===== config.mk =====
export PLATFORM = asap7
export DESIGN_NAME = tcdm_burst_reader_flat
export DESIGN_NICKNAME = d
export VERILOG_FILES = /design/src/rtl/tcdm_burst_reader_pkg.sv /design/src/rtl/hwpe_stream_intf_tcdm.sv /design/src/rtl/tcdm_burst_reader_fifo.sv /design/src/rtl/tcdm_burst_reader.sv /design/src/flat_wrapper.sv
export SDC_FILE = /design/constraint.sdc
export NUM_CORES = 1
export LEC_CHECK = 0
export ABC_AREA = 1
export CORE_ASPECT_RATIO = 0.5
export CORE_MARGIN = 1
export CORE_UTILIZATION = 30
export CORNER = TC
export CTS_CLUSTER_DIAMETER = 10
export DETAILED_ROUTE_END_ITERATION = 6
export DONT_BUFFER_PORTS = 1
export SYNTH_ARGS = -nofsm -noshare
export SYNTH_HDL_FRONTEND = slang
export SYNTH_HIERARCHICAL = 1
export SYNTH_MINIMUM_KEEP_SIZE = 0
export SYNTH_SLANG_ARGS = --single-unit
export TNS_END_PERCENT = 100

===== constraint.sdc =====
# times in ps, capacitances in fF
create_clock -name clk_i -period 470 [get_ports clk_i]
set_input_delay 117.5 -clock clk_i [delete_from_list [all_inputs] [get_ports clk_i]]
set_output_delay 117.5 -clock clk_i [all_outputs]
set_load 1 [all_outputs]

===== src/rtl/tcdm_burst_reader_pkg.sv =====
// Shared types and widths for the strided TCDM burst reader.
package tcdm_burst_reader_pkg;

  localparam int unsigned TCDM_AW   = 32;
  localparam int unsigned TCDM_DW   = 32;
  // The command length field is held at the widest supported LEN_W (<= 32).
  localparam int unsigned CMD_LEN_W = 32;

  typedef enum logic [1:0] {
    IDLE  = 2'd0,
    ISSUE = 2'd1,
    DRAIN = 2'd2
  } state_e;

  typedef struct packed {
    logic [TCDM_AW-1:0]   addr;
    logic [CMD_LEN_W-1:0] len;
    logic [TCDM_AW-1:0]   stride;
  } cmd_t;

endpackage


===== src/rtl/hwpe_stream_intf_tcdm.sv =====
// TCDM request/response bundle between a read master and the memory slave.
interface hwpe_stream_intf_tcdm;
  logic        req;
  logic        gnt;
  logic [31:0] add;
  logic        wen;
  logic [3:0]  be;
  logic [31:0] data;
  logic [31:0] r_data;
  logic        r_valid;

  modport master (output req, add, wen, be, data, input gnt, r_data, r_valid);
  modport slave  (input req, add, wen, be, data, output gnt, r_data, r_valid);
endinterface


===== src/rtl/tcdm_burst_reader_fifo.sv =====
// Small synchronous FIFO buffering read responses; head is read straight from storage.
module tcdm_burst_reader_fifo #(
  parameter int unsigned DEPTH = 4,
  parameter int unsigned DW    = 32,
  localparam int unsigned PW   = (DEPTH > 1) ? $clog2(DEPTH) : 1,
  localparam int unsigned CW   = $clog2(DEPTH) + 1
) (
  input  logic          clk_i,
  input  logic          rst_ni,
  input  logic          push_i,
  input  logic [DW-1:0] data_i,
  input  logic          pop_i,
  output logic [DW-1:0] data_o,
  output logic          full_o,
  output logic          empty_o,
  output logic [CW-1:0] count_o
);

  logic [DW-1:0] mem_q [DEPTH];
  logic [PW-1:0] wptr_q, rptr_q;
  logic [CW-1:0] count_q;
  logic          do_push, do_pop;

  assign full_o  = (count_q == CW'(DEPTH));
  assign empty_o = (count_q == '0);
  assign count_o = count_q;
  assign data_o  = mem_q[rptr_q];
  assign do_push = push_i && !full_o;
  assign do_pop  = pop_i && !empty_o;

  // Storage is cleared on reset so the head reads zero while empty.
  always_ff @(posedge clk_i or negedge rst_ni) begin
    if (!rst_ni) begin
      for (int i = 0; i < int'(DEPTH); i++) mem_q[i] <= '0;
    end else if (do_push) begin
      mem_q[wptr_q] <= data_i;
    end
  end

  // Pointers wrap naturally because DEPTH is a power of two.
  always_ff @(posedge clk_i or negedge rst_ni) begin
    if (!rst_ni) begin
      wptr_q  <= '0;
      rptr_q  <= '0;
      count_q <= '0;
    end else begin
      if (do_push) wptr_q <= wptr_q + PW'(1);
      if (do_pop)  rptr_q <= rptr_q + PW'(1);
      if (do_push && !do_pop)      count_q <= count_q + CW'(1);
      else if (do_pop && !do_push) count_q <= count_q - CW'(1);
    end
  end

endmodule


===== src/rtl/tcdm_burst_reader.sv =====
// Strided TCDM read master: issues one read per word only when FIFO space is
// guaranteed, and streams the in-order responses out as valid/ready words.
module tcdm_burst_reader
  import tcdm_burst_reader_pkg::*;
#(
  parameter int unsigned FIFO_DEPTH = 4,
  parameter int unsigned LEN_W      = 16
) (
  input  logic               clk_i,
  input  logic               rst_ni,
  input  logic               cmd_valid_i,
  output logic               cmd_ready_o,
  input  logic [TCDM_AW-1:0] cmd_addr_i,
  input  logic [LEN_W-1:0]   cmd_len_i,
  input  logic [TCDM_AW-1:0] cmd_stride_i,
  hwpe_stream_intf_tcdm.master tcdm,
  output logic               out_valid_o,
  input  logic               out_ready_i,
  output logic [TCDM_DW-1:0] out_data_o,
  output logic               busy_o,
  output logic               done_o
);

  localparam int unsigned CW = $clog2(FIFO_DEPTH) + 1;

  state_e        state_q;
  cmd_t          cmd_q;      // addr = next address to request, len = words left to issue
  logic          req_q;
  logic          done_q;
  logic [CW-1:0] outst_q, outst_d;
  logic [CW-1:0] fifo_count, fifo_count_d;
  logic          fifo_empty, fifo_full;
  logic          grant, rsp_push, fifo_push, out_pop, last_grant, credit_ok;

  assign grant      = req_q && tcdm.gnt;
  // Responses with nothing outstanding are stale (e.g. from before a reset).
  assign rsp_push   = tcdm.r_valid && (outst_q != '0);
  assign fifo_push  = rsp_push && !fifo_full;
  assign out_pop    = out_valid_o && out_ready_i;
  assign last_grant = grant && (cmd_q.len == CMD_LEN_W'(1));

  // Next-cycle occupancy of outstanding reads and of the FIFO.
  always_comb begin
    outst_d      = outst_q;
    fifo_count_d = fifo_count;
    if (grant && !rsp_push)      outst_d = outst_q + CW'(1);
    else if (rsp_push && !grant) outst_d = outst_q - CW'(1);
    if (fifo_push && !out_pop)      fifo_count_d = fifo_count + CW'(1);
    else if (out_pop && !fifo_push) fifo_count_d = fifo_count - CW'(1);
  end

  // A new request may be raised only if every in-flight word has a FIFO slot.
  assign credit_ok = ({1'b0, outst_d} + {1'b0, fifo_count_d}) < (CW + 1)'(FIFO_DEPTH);

  // Control FSM with registered req/add/done.
  always_ff @(posedge clk_i or negedge rst_ni) begin
    if (!rst_ni) begin
      state_q <= IDLE;
      cmd_q   <= '0;
      req_q   <= 1'b0;
      done_q  <= 1'b0;
      outst_q <= '0;
    end else begin
      done_q  <= 1'b0;
      outst_q <= outst_d;
      case (state_q)
        IDLE: begin
          if (cmd_valid_i) begin
            if (cmd_len_i == '0) begin
              done_q <= 1'b1;
            end else begin
              // Nothing is in flight in IDLE, so the first request needs no credit check.
              cmd_q   <= '{addr: cmd_addr_i, len: CMD_LEN_W'(cmd_len_i), stride: cmd_stride_i};
              req_q   <= 1'b1;
              state_q <= ISSUE;
            end
          end
        end
        ISSUE: begin
          if (grant) begin
            cmd_q.addr <= cmd_q.addr + cmd_q.stride;
            cmd_q.len  <= cmd_q.len - CMD_LEN_W'(1);
            if (last_grant) begin
              req_q   <= 1'b0;
              state_q <= DRAIN;
            end else begin
              req_q <= credit_ok;
            end
          end else if (!req_q) begin
            // A raised request is held until granted; only raising is gated.
            req_q <= credit_ok;
          end
        end
        DRAIN: begin
          if (out_pop && (outst_q == '0) && (fifo_count == CW'(1))) begin
            done_q  <= 1'b1;
            state_q <= IDLE;
          end
        end
        default: state_q <= IDLE;
      endcase
    end
  end

  tcdm_burst_reader_fifo #(
    .DEPTH (FIFO_DEPTH),
    .DW    (TCDM_DW)
  ) i_fifo (
    .clk_i   (clk_i),
    .rst_ni  (rst_ni),
    .push_i  (fifo_push),
    .data_i  (tcdm.r_data),
    .pop_i   (out_pop),
    .data_o  (out_data_o),
    .full_o  (fifo_full),
    .empty_o (fifo_empty),
    .count_o (fifo_count)
  );

  assign cmd_ready_o = (state_q == IDLE);
  assign busy_o      = (state_q != IDLE);
  assign done_o      = done_q;
  assign out_valid_o = !fifo_empty;

  assign tcdm.req  = req_q;
  assign tcdm.add  = cmd_q.addr;
  assign tcdm.wen  = 1'b1;
  assign tcdm.be   = 4'hF;
  assign tcdm.data = '0;

endmodule


===== src/flat_wrapper.sv =====
// flat-port wrapper written by rule: the top's interface ports become plain ports
module tcdm_burst_reader_flat import tcdm_burst_reader_pkg::*;
#(
  parameter int unsigned FIFO_DEPTH = 4,
  parameter int unsigned LEN_W      = 16
)
  (clk_i, rst_ni, cmd_valid_i, cmd_ready_o, cmd_addr_i, cmd_len_i, cmd_stride_i, out_valid_o, out_ready_i, out_data_o, busy_o, done_o, tcdm_req, tcdm_add, tcdm_wen, tcdm_be, tcdm_data, tcdm_gnt, tcdm_r_data, tcdm_r_valid);
  hwpe_stream_intf_tcdm tcdm_i ();
  input  logic clk_i;
  input  logic rst_ni;
  input  logic cmd_valid_i;
  output logic cmd_ready_o;
  input  logic [TCDM_AW-1:0] cmd_addr_i;
  input  logic [LEN_W-1:0] cmd_len_i;
  input  logic [TCDM_AW-1:0] cmd_stride_i;
  output logic out_valid_o;
  input  logic out_ready_i;
  output logic [TCDM_DW-1:0] out_data_o;
  output logic busy_o;
  output logic done_o;
  output wire logic [$bits(tcdm_i.req)-1:0] tcdm_req;
  output wire logic [$bits(tcdm_i.add)-1:0] tcdm_add;
  output wire logic [$bits(tcdm_i.wen)-1:0] tcdm_wen;
  output wire logic [$bits(tcdm_i.be)-1:0] tcdm_be;
  output wire logic [$bits(tcdm_i.data)-1:0] tcdm_data;
  input wire logic [$bits(tcdm_i.gnt)-1:0] tcdm_gnt;
  input wire logic [$bits(tcdm_i.r_data)-1:0] tcdm_r_data;
  input wire logic [$bits(tcdm_i.r_valid)-1:0] tcdm_r_valid;
  assign tcdm_req = tcdm_i.req;
  assign tcdm_add = tcdm_i.add;
  assign tcdm_wen = tcdm_i.wen;
  assign tcdm_be = tcdm_i.be;
  assign tcdm_data = tcdm_i.data;
  assign tcdm_i.gnt = tcdm_gnt;
  assign tcdm_i.r_data = tcdm_r_data;
  assign tcdm_i.r_valid = tcdm_r_valid;
  tcdm_burst_reader #(.FIFO_DEPTH(FIFO_DEPTH), .LEN_W(LEN_W)) u_core (.clk_i(clk_i), .rst_ni(rst_ni), .cmd_valid_i(cmd_valid_i), .cmd_ready_o(cmd_ready_o), .cmd_addr_i(cmd_addr_i), .cmd_len_i(cmd_len_i), .cmd_stride_i(cmd_stride_i), .tcdm(tcdm_i), .out_valid_o(out_valid_o), .out_ready_i(out_ready_i), .out_data_o(out_data_o), .busy_o(busy_o), .done_o(done_o));
endmodule

===== asap7_excerpts/config.mk =====
# From asap7/config.mk (excerpt)
# The design's config.mk overrides what is set with ?=.
export DONT_USE_CELLS          = *x1p*_ASAP7* *xp*_ASAP7*
export DONT_USE_CELLS          += SDF* ICG*
export PLACE_DENSITY ?= 0.60
export MIN_ROUTING_LAYER       ?= M2
export MIN_CLK_ROUTING_LAYER   ?= M4
export MAX_ROUTING_LAYER       ?= M7

===== asap7_excerpts/tech.lef =====
# From asap7/lef/asap7_tech_1x_201209.lef (excerpt)
LAYER M2
  TYPE ROUTING ;
  DIRECTION HORIZONTAL ;
  WIDTH 0.018 ;
  PITCH 0.045 0.036 ;
END M2
LAYER M3
  TYPE ROUTING ;
  DIRECTION VERTICAL ;
  PITCH 0.036 ;
  WIDTH 0.018 ;
END M3
LAYER M4
  TYPE ROUTING ;
  DIRECTION HORIZONTAL ;
  PITCH 0.048 ;
  WIDTH 0.024 ;
END M4
LAYER M5
  TYPE ROUTING ;
  DIRECTION VERTICAL ;
  PITCH 0.048 ;
  WIDTH 0.024 ;
END M5
LAYER M6
  TYPE ROUTING ;
  DIRECTION HORIZONTAL ;
  PITCH 0.064 ;
  WIDTH 0.032 ;
END M6
LAYER M7
  TYPE ROUTING ;
  DIRECTION VERTICAL ;
  PITCH 0.064 ;
  WIDTH 0.032 ;
  TYPE ROUTING ;
  DIRECTION VERTICAL ;
END M7
# From asap7/lef/asap7sc7p5t_28_R_1x_220121a.lef (excerpt)
SITE asap7sc7p5t
  CLASS CORE ;
  SIZE 0.054 BY 0.270 ;
END asap7sc7p5t

===== asap7_excerpts/setRC.tcl =====
# From asap7/setRC.tcl (excerpt)
# kohm/um and fF/um, for estimates until the routed wires are extracted.
set_layer_rc -layer M2 -resistance 4.62311E-02 -capacitance 1.84542E-01
set_layer_rc -layer M3 -resistance 3.63251E-02 -capacitance 1.53955E-01
set_layer_rc -layer M4 -resistance 2.03083E-02 -capacitance 1.89434E-01
set_layer_rc -layer M5 -resistance 1.93005E-02 -capacitance 1.71593E-01
set_layer_rc -layer M6 -resistance 1.18619E-02 -capacitance 1.76146E-01
set_layer_rc -layer M7 -resistance 1.25311E-02 -capacitance 1.47030E-01
set_wire_rc -signal -resistance 3.23151E-02 -capacitance 1.73323E-01
set_wire_rc -clock -resistance 5.13971E-02 -capacitance 1.44549E-01

===== asap7_excerpts/cells.lib =====
/* Excerpt of the cell library that the flow read, with its values unchanged. It holds, for a
   selection of cell families, the type with the most total area after synthesis of run 1. Some
   cells of the worst setup path after synthesis of run 1 are included. Some of that path's arcs
   have their delay table, with only the index points near the path's slews and loads. Of an arc's
   conditions, only those that set its delay on the path are kept. Units and nominal conditions, the
   same in each file, are given once. Other cells, attributes and tables are omitted. */
/* asap7/lib/NLDM/asap7sc7p5t_AO_RVT_TT_nldm_211120.lib.gz */
library (asap7sc7p5t_AO_RVT_TT_nldm_211120) {
  delay_model : table_lookup;
  capacitive_load_unit (1,ff);
  leakage_power_unit : "1pW";
  time_unit : "1ps";
  voltage_unit : "1V";
  nom_temperature : 25;
  nom_voltage : 0.7;
  operating_conditions (PVT_0P7V_25C) {
    process : 1;
    temperature : 25;
    voltage : 0.7;
  }
  lu_table_template (delay_template_7x7_x1) {
    variable_1 : input_net_transition;
    variable_2 : total_output_net_capacitance;
  }
  cell (AO21x1_ASAP7_75t_R) {
    area : 0.08748;
    leakage_power () {
      value : 121.333;
    }
    pin (Y) {
      direction : output;
      function : "(A1 * A2) + (B)";
      timing () {
        related_pin : "B";
        timing_sense : positive_unate;
        timing_type : combinational;
        when : "(!A1 * A2)";
        cell_fall (delay_template_7x7_x1) {
          index_1 ("5, 10, 20, 40");
          index_2 ("1.44, 2.88, 5.76");
          values ( \
            "23.8612, 29.1279, 38.7999", \
            "25.1099, 30.3734, 40.0511", \
            "27.6486, 32.9208, 42.6057", \
            "32.0751, 37.433, 47.1668" \
          );
        }
      }
    }
    pin (A1) {
      direction : input;
      capacitance : 0.556025;
    }
    pin (A2) {
      direction : input;
      capacitance : 0.57002;
    }
    pin (B) {
      direction : input;
      capacitance : 0.570737;
    }
  }
}
/* asap7/lib/NLDM/asap7sc7p5t_INVBUF_RVT_TT_nldm_220122.lib.gz */
library (asap7sc7p5t_INVBUF_RVT_TT_nldm_211120) {
  lu_table_template (delay_template_7x7_x1) {
    variable_1 : input_net_transition;
    variable_2 : total_output_net_capacitance;
  }
  cell (INVx1_ASAP7_75t_R) {
    area : 0.04374;
    pin (Y) {
      direction : output;
      function : "!A";
      timing () {
        related_pin : "A";
        timing_sense : negative_unate;
        timing_type : combinational;
        cell_rise (delay_template_7x7_x1) {
          index_1 ("20, 40, 80");
          index_2 ("0.72, 1.44, 2.88");
          values ( \
            "11.5932, 15.2686, 21.1646", \
            "15.6899, 20.6986, 28.2361", \
            "21.0838, 28.1233, 38.7407" \
          );
        }
      }
    }
    pin (A) {
      direction : input;
      capacitance : 0.619928;
    }
  }
}
/* asap7/lib/NLDM/asap7sc7p5t_OA_RVT_TT_nldm_211120.lib.gz */
library (asap7sc7p5t_OA_RVT_TT_nldm_211120) {
  lu_table_template (delay_template_7x7_x1) {
    variable_1 : input_net_transition;
    variable_2 : total_output_net_capacitance;
  }
  cell (OAI21x1_ASAP7_75t_R) {
    area : 0.11664;
    leakage_power () {
      value : 140.085;
    }
    pin (Y) {
      direction : output;
      function : "(!A1 * !A2) + (!B)";
      timing () {
        related_pin : "B";
        timing_sense : negative_unate;
        timing_type : combinational;
        when : "(!A1 * A2)";
        cell_fall (delay_template_7x7_x1) {
          index_1 ("10, 20, 40, 80");
          index_2 ("5.76, 11.52");
          values ( \
            "24.424, 40.7615", \
            "27.5656, 44.0847", \
            "34.3845, 50.7779", \
            "45.1841, 64.108" \
          );
        }
      }
    }
    pin (A1) {
      direction : input;
      capacitance : 1.1124;
    }
    pin (A2) {
      direction : input;
      capacitance : 0.952497;
    }
    pin (B) {
      direction : input;
      capacitance : 1.25069;
    }
  }
}
/* asap7/lib/NLDM/asap7sc7p5t_SEQ_RVT_TT_nldm_220123.lib */
library (asap7sc7p5t_SEQ_RVT_TT_nldm_220123) {
  cell (DFFASRHQNx1_ASAP7_75t_R) {
    area : 0.37908;
    leakage_power () {
      value : 288.555;
    }
    pin (QN) {
      direction : output;
      function : "IQN";
    }
    pin (CLK) {
      direction : input;
      capacitance : 0.462899;
    }
    pin (D) {
      direction : input;
      capacitance : 0.561679;
    }
    pin (RESETN) {
      direction : input;
      capacitance : 0.73979;
    }
    pin (SETN) {
      direction : input;
      capacitance : 1.07945;
    }
    ff (IQN,IQNN) {
      clear : "!SETN";
      clocked_on : "CLK";
      next_state : "!D";
      preset : "!RESETN";
    }
  }
}
/* asap7/lib/NLDM/asap7sc7p5t_SIMPLE_RVT_TT_nldm_211120.lib.gz */
library (asap7sc7p5t_SIMPLE_RVT_TT_nldm_211120) {
  lu_table_template (delay_template_7x7_x1) {
    variable_1 : input_net_transition;
    variable_2 : total_output_net_capacitance;
  }
  cell (FAx1_ASAP7_75t_R) {
    area : 0.20412;
    pin (CON) {
      direction : output;
      function : "(!A * !B) + (!A * !CI) + (!B * !CI)";
      timing () {
        related_pin : "A";
        timing_sense : negative_unate;
        timing_type : combinational;
        when : "(!B * CI)";
        cell_fall (delay_template_7x7_x1) {
          index_1 ("20, 40");
          index_2 ("0.72, 1.44, 2.88, 5.76");
          values ( \
            "18.7123, 22.9261, 31.3277, 47.9456", \
            "22.7985, 27.4998, 36.1978, 52.8361" \
          );
        }
      }
    }
    pin (SN) {
      direction : output;
      function : "(A * B * !CI) + (A * !B * CI) + (!A * B * CI) + (!A * !B * !CI)";
    }
    pin (A) {
      direction : input;
      capacitance : 1.82696;
    }
    pin (B) {
      direction : input;
      capacitance : 1.99671;
    }
    pin (CI) {
      direction : input;
      capacitance : 1.49446;
    }
  }
  cell (NOR2x1_ASAP7_75t_R) {
    area : 0.08748;
    leakage_power () {
      value : 82.0628;
    }
    pin (Y) {
      direction : output;
      function : "(!A * !B)";
      timing () {
        related_pin : "A";
        timing_sense : negative_unate;
        timing_type : combinational;
        cell_rise (delay_template_7x7_x1) {
          index_1 ("5, 10, 20, 40, 80");
          index_2 ("0.72, 1.44, 2.88, 5.76");
          values ( \
            "9.49606, 12.3667, 18.0219, 29.2492", \
            "11.0345, 13.9278, 19.6124, 30.8605", \
            "13.4771, 16.6966, 22.4117, 33.688", \
            "16.7342, 20.6124, 27.3509, 39.1046", \
            "20.8504, 25.9927, 34.468, 48.3573" \
          );
        }
      }
    }
    pin (A) {
      direction : input;
      capacitance : 1.00136;
    }
    pin (B) {
      direction : input;
      capacitance : 1.01718;
    }
  }
}

# Yosys cells after proc, flatten, opt, wreduce, memory -nomap -nowiden
# Cells that the tools add are included.
[totals] reg_bits=238 in_bits=118 out_inout_bits=106 word_cells=108
[op_classes] add_sub_neg=9 magnitude_cmp=4 n_eq_ne=10 mux=32 bitwise=3 n_reduce_logical=36
[ops] op="$mux W96" n=2
[ops] op="$bwmux W128" n=1
[ops] op="$pmux W64 S2" n=1
[ops] op="$mux W32" n=3
[ops] op="$bmux W32 S2" n=1
[ops] op="$demux W32 S2" n=1
[ops] op="$mux W64" n=1
[ops] op="$add A32 B32 Y32" n=1
[ops] op="$eq A32 B1 Y1 const B" n=1
[ops] op="$sub A32 B1 Y32 const B" n=1
[ops] op="$mux W3" n=6
[ops] op="$logic_and A1 B1 Y1" n=16
[ops] op="$logic_not A16 Y1" n=1
[ops] op="$mux W2" n=5
[ops] op="$logic_not A1 Y1" n=8
[ops] op="$mux W1" n=8
[ops] op="$add A3 B1 Y3 const B" n=2
[ops] op="$ge A3 B3 Y1 const B" n=2
[ops] op="$logic_not A3 Y1" n=2
[ops] op="$ne A2 B1 Y1 const B" n=3
[ops] op="$not A2 Y3" n=2
[ops] op="$pmux W2 S3" n=1
[ops] op="$reduce_and A3 Y1" n=2
[ops] op="$reduce_bool A2 Y1" n=3
[ops] op="16 further kinds" n=20

# Longest topological paths before layout
# Gate-level depths: netlist of run 1.
[depth] depth_word=12 mapped_depth=13 depth_no_buf=13

# Hierarchy
# The synthesis of run 1 kept the hierarchy.
[by_module_without_submodules] mod="tcdm_burst_reader" n_inst=1 cells_per_inst=1179 area_per_inst_um2=137.854 seq_area_each_um2=39.045
[by_module_without_submodules] mod="tcdm_burst_reader_fifo" n_inst=1 cells_per_inst=678 area_per_inst_um2=100.398 seq_area_each_um2=51.176

# Worst setup path after synthesis of run 1
# No wires, ideal clock.
[synth_path] path_kind="input to register" start="input tcdm_r_valid" end="register u_core.i_fifo.count_q[2] (netlist: u_core/i_fifo/count_o[2])" setup_ps=23.4 arrival_ps=352.1 required_time_ps=446.6 path_slack_ps=94.6 stages=11 path_buffers=0 cell_sequence="INVx1 AO21x1 NOR2x1 OAI21x1 NOR2x1 FAx1 INVx1 AOI21x1 INVx1 AOI21x1 NOR2x1"
[synth_via] elab_chain_len=6 word_cells_on_any_way=8 classes_between="1 x mux; 7 x reduce/logical"
[synth_lines] item="from (decl)" line_no="flat_wrapper.sv:28" source="input wire logic [$bits(tcdm_i.r_valid)-1:0] tcdm_r_valid;"
[synth_lines] item="$logic_and A1 B1 Y1 (*)" line_no="tcdm_burst_reader.sv:37" source="assign rsp_push = tcdm.r_valid && (outst_q != '0);"
[synth_lines] item="$logic_and A1 B1 Y1 (*)" line_no="tcdm_burst_reader.sv:38" source="assign fifo_push = rsp_push && !fifo_full;"
[synth_lines] item="net u_core.fifo_push" line_no="tcdm_burst_reader.sv:33" source="logic grant, rsp_push, fifo_push, out_pop, last_grant, credit_ok;"
[synth_lines] item="$logic_and A1 B1 Y1 (*)" line_no="tcdm_burst_reader_fifo.sv:28" source="assign do_push = push_i && !full_o;"
[synth_lines] item="$logic_not A1 Y1" line_no="tcdm_burst_reader_fifo.sv:50" source="else if (do_pop && !do_push) count_q <= count_q - CW'(1);"
[synth_lines] item="$logic_and A1 B1 Y1" line_no="tcdm_burst_reader_fifo.sv:50"
[synth_lines] item="$reduce_bool A2 Y1 (no source line)"
[synth_lines] item="to (signal assigned)" line_no="tcdm_burst_reader_fifo.sv:49" source="if (do_push && !do_pop) count_q <= count_q + CW'(1);"
[synth_lines] item="to (signal assigned)" line_no="tcdm_burst_reader_fifo.sv:50"
[synth_lines] item="to (decl)" line_no="tcdm_burst_reader_fifo.sv:21" source="logic [CW-1:0] count_q;"
# The timed path passes the listed nets; every way through them passes the cells marked *.
# A chain may end at the register's enable or synchronous reset.

# Worst setup path in the final report of run 1
[layout_path] start="register u_core.i_fifo.rptr_q[0]" end="output out_data_o[17]"
[layout_via] elab_chain_len=4
[layout_lines] item="from (decl)" line_no="tcdm_burst_reader_fifo.sv:20" source="logic [PW-1:0] wptr_q, rptr_q;"
[layout_lines] item="from (signal assigned)" line_no="tcdm_burst_reader_fifo.sv:48" source="if (do_pop) rptr_q <= rptr_q + PW'(1);"
[layout_lines] item="$not A2 Y3 (implied by the code)" line_no="tcdm_burst_reader_fifo.sv:27" source="assign data_o = mem_q[rptr_q];"
[layout_lines] item="$bmux W32 S2" line_no="tcdm_burst_reader_fifo.sv:27"
[layout_lines] item="$mux W32 (implied by the code) (2 in a row)" line_no="tcdm_burst_reader_fifo.sv:27"
[layout_lines] item="to (decl)" line_no="flat_wrapper.sv:18" source="output logic [TCDM_DW-1:0] out_data_o;"
# No other way between the ends. The select of a mux whose other input is x is not followed.

# Use of the excerpt's cells after synthesis of run 1
[synth_cell_usage] cell="DFFASRHQNx1" n=238 total_area_um2=90.221
[synth_cell_usage] cell="AO21x1" n=372 total_area_um2=32.543
[synth_cell_usage] cell="NOR2x1" n=212 total_area_um2=18.546
[synth_cell_usage] cell="OAI21x1" n=159 total_area_um2=18.546
[synth_cell_usage] cell="INVx1" n=200 total_area_um2=8.748
[synth_cell_usage] cell="FAx1" n=2 total_area_um2=0.408
[synth_cell_usage] cell="types not in the excerpt (30)" n=674 total_area_um2=69.240
[synth_cell_usage] cell="all cells" n=1857 total_area_um2=238.252

# Slew, load and delay along the worst setup path after synthesis of run 1
# No wires, ideal clock.
[synth_path_start] path_kind="input to register" port_arrival_ps=117.5
[synth_path_arcs] cell="INVx1" pins="A -> Y" edges="rise -> fall" input_transition_ps=0.0 output_load_fF=2.14 cell_delay_ps=8.9
[synth_path_arcs] cell="AO21x1" pins="B -> Y" edges="fall -> fall" input_transition_ps=15.6 output_load_fF=2.56 cell_delay_ps=30.6
[synth_path_arcs] cell="NOR2x1" pins="B -> Y" edges="fall -> rise" input_transition_ps=22.1 output_load_fF=1.87 cell_delay_ps=18.1
[synth_path_arcs] cell="OAI21x1" pins="B -> Y" edges="rise -> fall" input_transition_ps=23.4 output_load_fF=10.09 cell_delay_ps=41.1
[synth_path_arcs] cell="NOR2x1" pins="A -> Y" edges="fall -> rise" input_transition_ps=68.5 output_load_fF=1.82 cell_delay_ps=26.6
[synth_path_arcs] cell="FAx1" pins="A -> CON" edges="rise -> fall" input_transition_ps=29.1 output_load_fF=1.75 cell_delay_ps=26.9
[synth_path_arcs] cell="INVx1" pins="A -> Y" edges="fall -> rise" input_transition_ps=45.4 output_load_fF=2.38 cell_delay_ps=26.9
[synth_path_arcs] cell="AOI21x1" pins="B -> Y" edges="rise -> fall" input_transition_ps=31.7 output_load_fF=1.90 cell_delay_ps=17.4
[synth_path_arcs] cell="INVx1" pins="A -> Y" edges="fall -> rise" input_transition_ps=27.8 output_load_fF=0.96 cell_delay_ps=14.6
[synth_path_arcs] cell="AOI21x1" pins="A2 -> Y" edges="rise -> fall" input_transition_ps=16.4 output_load_fF=1.00 cell_delay_ps=11.2
[synth_path_arcs] cell="NOR2x1" pins="A -> Y" edges="fall -> rise" input_transition_ps=18.0 output_load_fF=0.56 cell_delay_ps=12.3
[synth_path_end] arrival_ps=352.1 required_time_ps=446.6 path_slack_ps=94.6

==> metrics.cfg, run 1 <==
[run_status]
status=complete, no violations

[critical_path]
reg2reg_from=u_core/outst_q[0]
critical_path_class=reg -> out
end_kind=primary output
critPathMaxFanout=17
cpMostUsedCell=AO21x1
rrSetupSlack_ps=70
reg2regPathDepth=8
arrival_ps=323
path_cells=INVx1, BUFx6f, AO21x1, AO21x1, NAND2x1
reg2reg_to=u_core/i_fifo/mem_q[117]
cp.required_ps=353
worst-path-buf-inv=2
slowest_delay_ps=60
cpMaxStageDelayCell=DFFASRHQNx1
path_delay_family=buffers and inverters
worstSetupStartpointType=flip-flop

[logic_synthesis]
netlist-cell-type-count=36
synthFlopType=DFFASRHQNx1
netlist_area_um2=238
synthArstFlopShare=1.00
netlist_instances=1857
synth_top_area_share=0.379
synthTopCellsByArea=DFFASRHQNx1 38%, AO21x1 14%, NOR2x1 7.8%, OAI21x1 7.8%, NAND2x1 6.2%
synth_seq_area_share=0.379
yosysMostFrequentCell=AO21x1
yosys-top-cells-count=372 x AO21x1, 238 x DFFASRHQNx1, 212 x NOR2x1
synth-seq-cells=238
ys.warnings.count=34
synth_area_per_cell_um2=0.128
synth_top_cell_by_area=DFFASRHQNx1

[clock_tree]
clk_path_buf_depth=3
clkSinkCount=238
root_buffer=BUFx8
cts_resized=0
clkTransAtPathRegs_ps=17
cts_tree=built
clock_latency_ps=87
ctsHoldBuffers=0
numCtsBuffers=16
htree_levels=1
post-cts-setup-buffers=0

[timing]
slew_viol_final=0
timing_hold_violations_final=0
timing.fmax_mhz=2270
grt_setup_unrepaired=no
finClkSkew_ps=7.92
setup_viol=0
maxSlewHeadroom=0.0839
layout_min_cycle_time_ps=441
worst_slew_pin_slew_ps=293
min_period_over_period=0.938
tns_ps=0

[die]
fp-row-count=73
die_area_um2=918
top_level_ports=224
core_um2=784
die_x_um=41.9
die_height_um=21.9
start_util=0.304

[power]
leakagePower_nw=170
powerDensity_nw_per_um2=13300
max-vdd-ir-drop_mv=4.36
pwr-share-clk=0.141
finalPower_mw=3.35
intPower_mw=1.92
p_sw_frac=0.427
switchingPower_mw=1.43
p_seq_frac=0.317
p_comb_frac=0.542

[finish]
finalNonFillerCells=2206
area_growth_pct=5.72
antenna_cells=0
final_area_um2=252
nNetsFinal=2136
nFillCells=3711
layout-drive-gt1-share=0.103

[place]
post_dp_cell_area_um2=245
io_buffers=0
gp_congestion=0.554
dp.cells=2179
dp_hpwl_mm=3.97

[routing]
ant_nets=0
vias_per_cell=7.36
drc_errors=0
drtPass1Iterations=3
drtIter0Drc=298
wl_per_cell_um=2.52
vias=16200
wl_mm=5.56

[global_route]
grt_usage=0.0716
m3_usage=0.151
grtUsagem4=0.0170
m2_usage=0.155
grt_overflow=0
grt_pass1_vias=14900
busiest_layer=M2
grt_pass1_wl_mm=8.40
grt_max_degree=239

[min_path]
hold_path.class=in -> async

[job]
drv_cap=0

-- layout by cell type, fill, tap and decap left out, types with 3 or more instances in the layout --
cell type and count:
OAI21x1 159, NOR2x2 4, OR3x1 4, OA21x2 14, TIELOx1 32, NOR3x1 8, INVx1 198, AND3x1 53
BUFx2 3, NOR2x1 212, OR4x1 4, OAI22x1 4, BUFx16f 14, BUFx3 23, XOR2x2 41, TIEHIx1 243
MAJx2 13, NAND2x1 169, AO32x1 5, AND2x2 42, BUFx6f 6, AO21x1 372, NAND3x1 16, INVx2 8
BUFx8 3, AND4x1 5, AO22x1 3, XNOR2x2 25, AOI21x1 84, DFFASRHQNx1 238
-- through the flow --
step | utilization | setup WS, ps | hold WS [ps]
floorplan | - | 94.6 | 65.6
global placement | 0.312 | 66.1 | 67.2
detailed placement | 0.312 | 62.5 | 67.4
CTS | 0.320 | 14.9 | 9.33
global route | 0.321 | 7.48 | 0.364
finish | 0.321 | 29.1 | 6.21
-- routing by layer --
metal / part of all wire / wire length, um
M5: 0.064 / 356
M6: 0 / 0
M2: 0.37 / 2060
M3: 0.50 / 2790
M7: 0 / 0
M4: 0.065 / 361
-- registers in the layout, summed over array words and instances, names as in the netlist --
name / count
u_core/i_fifo/mem_q: 128
u_core/cmd_q: 64
u_core/tcdm.add: 32
u_core/i_fifo/count_o: 3
u_core/outst_q: 3
u_core/i_fifo/rptr_q: 2
u_core/i_fifo/wptr_q: 2
u_core/state_q: 2
u_core/done_o: 1
u_core/tcdm.req: 1
-- logic make-up after synthesis --
kind of cell / after synthesis / share of synthesized area
compound gates: 643 / 0.269
xor+xnor: 66 / 0.0444
fa+ha+maj: 15 / 0.00887
buf+inv: 370 / 0.0961
flops: 238 / 0.379
other cells: 3 / 0.000551
simple gates: 522 / 0.202
-- power groups by stage --
stage	registers, mW	logic [mW]	clock network, mW
after CTS	1.06	1.82	0.481
after global routing	1.08	1.92	0.499
after global placement	1.07	1.80	0
final	1.06	1.82	0.473
after floorplan	1.04	1.71	0
after detailed placement	1.07	1.82	0
-- worst max-delay path by stage --
stage | cells after the start | to | slack (ps) | startpoint
detailed placement | 9 | u_core/cmd_q[58] | 62 | cmd_len_i[12]
global route | 5 | out_data_o[13] | 7 | u_core/i_fifo/rptr_q[0]
finish | 5 | out_data_o[17] | 29 | u_core/i_fifo/rptr_q[0]
global placement | 9 | u_core/cmd_q[58] | 66 | cmd_len_i[12]
CTS | 5 | out_data_o[17] | 15 | u_core/i_fifo/rptr_q[0]
floorplan | 11 | u_core/i_fifo/count_o[2] | 95 | tcdm_r_valid
-- cell type report --
class	instances	area, um2	area share
sequential	238	90.2	0.358
inverter	206	9.13	0.0362
multi-input combinational	1246	125	0.496
clock buffer	20	5.23	0.0208
tie	275	12.0	0.0478
tap	183	5.34	0.0212
timing repair buffer	33	4.17	0.0166
clock inverter	5	0.773	0.00307
(Power assumes the default switching activity.)
==> run 2: changes to the inputs <==
--- a/config.mk
+++ b/config.mk
@@ -6,6 +6,8 @@
 export NUM_CORES = 1
 export LEC_CHECK = 0
 export ABC_AREA = 1
+export CELL_PAD_IN_SITES_DETAIL_PLACEMENT = 1
+export CELL_PAD_IN_SITES_GLOBAL_PLACEMENT = 1
 export CORE_ASPECT_RATIO = 0.5
 export CORE_MARGIN = 1
 export CORE_UTILIZATION = 30
@@ -13,6 +15,7 @@
 export CTS_CLUSTER_DIAMETER = 10
 export DETAILED_ROUTE_END_ITERATION = 6
 export DONT_BUFFER_PORTS = 1
+export PLACE_DENSITY_LB_ADDON = 0.1
 export SYNTH_ARGS = -nofsm -noshare
 export SYNTH_HDL_FRONTEND = slang
 export SYNTH_HIERARCHICAL = 1
==> run 2 against run 1 <==
Total power rose by 1.8%. Worst hold slack improved by 1.2 ps. Global-route usage rose by 0.78 points. Clock power rose by 13%. Sequential share of layout area fell by 0.12 points. Sequential cell count did not move. Combinational power barely moved. Sequential power barely moved. Wire length rose by 11%. Critical path depth did not move. Largest cell class unchanged. First-iteration DRC count fell by 18%. Clock skew rose by 2.3 ps.
==> metrics.cfg, run 2 (same netlist as run 1, synthesis figures left out) <==
[routing]
wl_per_cell_um=2.79
vias=16000
wl_mm=6.16
drc_errors=0
drtPass1Iterations=4
ant_nets=0
vias_per_cell=7.22
drtIter0Drc=243

[timing]
grt_setup_unrepaired=no
worst_slew_pin_slew_ps=221
tns_ps=0
finalWorstSetupSlack_ps=29.3
setup_viol=0
slew_viol_final=0
timing.fmax_mhz=2270
maxSlewHeadroom=0.308
finClkSkew_ps=10.2
timing_hold_violations_final=0
layout_min_cycle_time_ps=441
min_period_over_period=0.938

[die]
fp-row-count=73
die_area_um2=918
start_util=0.304
core_um2=784
top_level_ports=224
die_height_um=21.9
die_x_um=41.9

[critical_path]
critical_path_class=reg -> out
cp.required_ps=353
arrival_ps=323
worstSetupStartpointType=flip-flop
end_kind=primary output
critPathMaxFanout=18

[power]
max-vdd-ir-drop_mv=2.81
leakagePower_nw=171
powerDensity_nw_per_um2=13500

[global_route]
grt_overflow=0
grt_usage=0.0794
grt_max_degree=174
grt_pass1_vias=15400
grt_pass1_wl_mm=9.11

[finish]
top_register=u_core/i_fifo/mem_q
nNetsFinal=2136
layout-drive-gt1-share=0.105
antenna_cells=0
nFillCells=4455
layout_commonest_cell=AO21x1
area_growth_pct=6.06
final_cell_mix=372 x AO21x1, 243 x TIEHIx1, 238 x DFFASRHQNx1, 212 x NOR2x1, 198 x INVx1
largest_reg_flops=128

[clock_tree]
cts_tree=built
clock_latency_ps=91
htree_levels=1
numCtsBuffers=17
clkSinkCount=238
clkTransAtPathRegs_ps=17
clk_path_buf_depth=3
root_buffer=BUFx8
cts_resized=0

[run_status]
status=complete, no violations

[place]
place_ws_ps=56.2
gp_congestion=0.534
io_buffers=0
dp_hpwl_mm=4.30

[min_path]
hold_path.class=in -> async

[job]
drv_cap=0

==> run 2: cell types whose count changed in the layout (fill, tap and decap cells not counted), sizes merged <==
cell	previous run	this run
BUF	53	54
INV	210	213
==> run 2: final cells by class <==
cell class | instances | area, um2 | area share
flip-flops and latches | 238 | 90.2 | 0.357
clock buffers | 22 | 5.92 | 0.0234
multi-input cells | 1246 | 125 | 0.495
clock inverters | 8 | 1.20 | 0.00473
repair buffers | 32 | 3.88 | 0.0153
tie cells | 275 | 12.0 | 0.0476
inverters | 206 | 9.13 | 0.0361
well taps | 183 | 5.34 | 0.0211
==> run 2: worst max-delay path, stage by stage, from the launching register on <==
cell,delay (ps)
DFFASRHQNx1,61
INVx1,55
BUFx6f,48
AO21x1,26
AO21x1,23
NAND2x1,17
==> run 2: worst paths after layout <==
kind	to	slack [ps]	startpoint	cells past startpoint
min in group clk_i	u_core/i_fifo/mem_q[120]	25	tcdm_r_data[24]	1
max	out_data_o[1]	29	u_core/i_fifo/rptr_q[0]	5
min	u_core/cmd_q[27]	7	rst_ni	0
max reg2reg	u_core/i_fifo/count_o[2]	77	u_core/i_fifo/count_o[2]	12
min reg2reg	u_core/i_fifo/mem_q[1]	67	u_core/i_fifo/mem_q[1]	2
max in group asynchronous	u_core/i_fifo/mem_q[32]	233	rst_ni	2
==> run 2: routing by layer <==
| metal | global-route usage | routed length [um] | part of all wire |
|---|---|---|---|
| M2 | 0.180 | 2560 | 0.42 |
| M3 | 0.165 | 3000 | 0.49 |
| M4 | 0.0205 | 318 | 0.052 |
| M5 | 0.0207 | 285 | 0.046 |
| M6 | 0 | 0 | 0 |
| M7 | 0 | 0 | 0 |
==> run 2: timing repair <==
action / CTS / global route
setup buffers: 0 / 0
hold endpoints to repair: 11 / 0
hold buffers: 2 / 0
==> run 2: per-stage QoR <==
stage          area [um2]  total power, mW  instances  utilization  hold WS (ps)
6_report              253             3.41       2210        0.322          7.43
3_3_place_gp          245             2.91       2177        0.312          67.1
3_5_place_dp          245             2.91       2177        0.312          67.6
5_1_grt               253             3.58       2210        0.322          2.73
2_1_floorplan         250             2.75       2129            -          65.6
4_1_cts               252             3.46       2209        0.322         0.867
==> run 2: report_power, final <==
part           internal [mW]  switching [mW]
clock network          0.277           0.259
logic                  0.800            1.01
registers              0.871           0.188
==> run 3: changes to the inputs <==
==> constraint.sdc (replaced) <==
# times in ps, capacitances in fF
create_clock -name clk_i -period 470 [get_ports clk_i]
set_input_delay 70.5 -clock clk_i [delete_from_list [all_inputs] [get_ports clk_i]]
set_output_delay 70.5 -clock clk_i [all_outputs]
set_load 1 [all_outputs]
==> run 3 against run 2 <==
Sequential cell count did not move. Final cell count rose by 7.2%. Sequential power is essentially flat. Critical path type unchanged. Critical endpoint is now out_data_o[23]. Largest power group unchanged.
==> metrics.cfg, run 3 (same netlist as run 1, synthesis figures left out) <==
[run_status]
status=complete, no violations

[place]
gp_congestion=0.550
io_buffers=0
dp.cells=2176
dp_hpwl_mm=4.30

[min_path]
holdCritStartpoint=tcdm_r_data[17]
hold_path.class=in -> reg

[finish]
utilization=0.338
largest_reg_flops=128
layout-drive-gt1-share=0.170
layout_commonest_cell=AO21x1
final_cell_mix=372 x AO21x1, 243 x TIEHIx1, 238 x DFFASRHQNx1, 212 x NOR2x1, 198 x INVx1
top_register=u_core/i_fifo/mem_q
antenna_cells=0
finalNonFillerCells=2369
nNetsFinal=2295
area_growth_pct=11.1

[routing]
wl_per_cell_um=2.60
route.m3.wl_mm=3.12
wl_mm=6.17
topRoutingLayerUsed=M5
wl_m2_mm=2.54
vias_per_cell=6.96
drc_errors=0
drtPass1Iterations=4
vias=16500
drtIter0Drc=237
ant_nets=0
wl_m4_um=272

[timing]
timing.fmax_mhz=2440
tns_ps=0
min_period_over_period=0.871
worst_slew_pin_slew_ps=209
layout_min_cycle_time_ps=409
slew_viol_final=0
timing_hold_violations_final=0
finClkSkew_ps=9.64
setup_viol=0
maxSlewHeadroom=0.346
grt_setup_unrepaired=no

[clock_tree]
clkSinkCount=238
cts_tree=built
clkTransAtPathRegs_ps=18
root_buffer=BUFx8
clock_latency_ps=91
ctsHoldBuffers=154
post-cts-setup-buffers=0
numCtsBuffers=17
htree_levels=1
clk_path_buf_depth=3

[critical_path]
critPathMaxFanout=17
reg2reg_from=u_core/outst_q[0]
critical_path_class=reg -> out
arrival_ps=339
cp.required_ps=400
worstSetupStartpointType=flip-flop
crit_path_start=u_core/i_fifo/rptr_q[0]
end_kind=primary output

[die]
core_um2=784
top_level_ports=224
start_util=0.304
die_x_um=41.9
fp-row-count=73
die_height_um=21.9
die_area_um2=918

[power]
p_sw_frac=0.427
p_seq_frac=0.306
max-vdd-ir-drop_mv=3.06
intPower_mw=1.98
finalPower_mw=3.47
p_comb_frac=0.541
leakagePower_nw=182
switchingPower_mw=1.48
powerDensity_nw_per_um2=13100
pwr-share-clk=0.153

[global_route]
grt_max_degree=174
grt_overflow=0
grt_usage=0.0799
grt_pass1_wl_mm=9.27
grt_pass1_vias=16200

[job]
drv_cap=0

run 3: cell types whose count changed in the layout (fill, tap and decap cells not counted), moves of 2 or more:
cell / previous run / this run
BUFx2: 2 / 161
CKINVDCx10: 0 / 2
INVx3: 2 / 0
BUFx6f: 7 / 5
run 3: power by group through the flow:
stage	Sequential [mW]	Combinational [mW]	Clock, mW
2_1_floorplan	1.04	1.71	0
3_3_place_gp	1.07	1.83	0
3_5_place_dp	1.08	1.84	0
4_1_cts	1.06	1.90	0.545
5_1_grt	1.08	2.00	0.564
6_report	1.06	1.87	0.532
run 3: path summary, 6_finish.rpt:
path | endpoint | slack, ps | cells past startpoint
setup reg to reg | u_core/i_fifo/mem_q[127] | 66 | 9
hold reg to reg | u_core/i_fifo/mem_q[11] | 67 | 2
min in group asynchronous | u_core/cmd_q[30] | 18 | 3
setup / recovery | out_data_o[23] | 61 | 5
hold / removal | u_core/i_fifo/mem_q[113] | 6 | 2
max in group asynchronous | u_core/i_fifo/mem_q[38] | 232 | 5
run 3: cell type report:
type	instances	area (um2)
clock inverter	9	1.90
tap	183	5.34
sequential	238	90.2
multi-input combinational	1246	125
inverter	206	9.13
clock buffer	21	5.72
timing repair buffer	191	15.4
fill	4576	520
tie	275	12.0
run 3: stage by stage:
stage          cell area, um2  hold slack [ps]  setup WS [ps]
5_1_grt                   265           0.0275           36.0
6_report                  265             5.97           60.5
3_3_place_gp              245             51.8           71.5
2_1_floorplan             250             49.3           98.0
3_5_place_dp              245             51.6           70.1
4_1_cts                   264           0.0296           48.5
run 3: routing by layer:
metal	track usage	vias up
M3	0.172	497
M6	0	0
M2	0.180	9447
M4	0.0170	199
M1	-	6342
M5	0.0176	0
M7	0	-
run 3: worst max-delay path, stage by stage, from the launching register on:
cell and delay [ps]:
DFFASRHQNx1 60, INVx1 53, BUFx3 57, AO21x1 31, AO21x1 24, NAND2x1 17
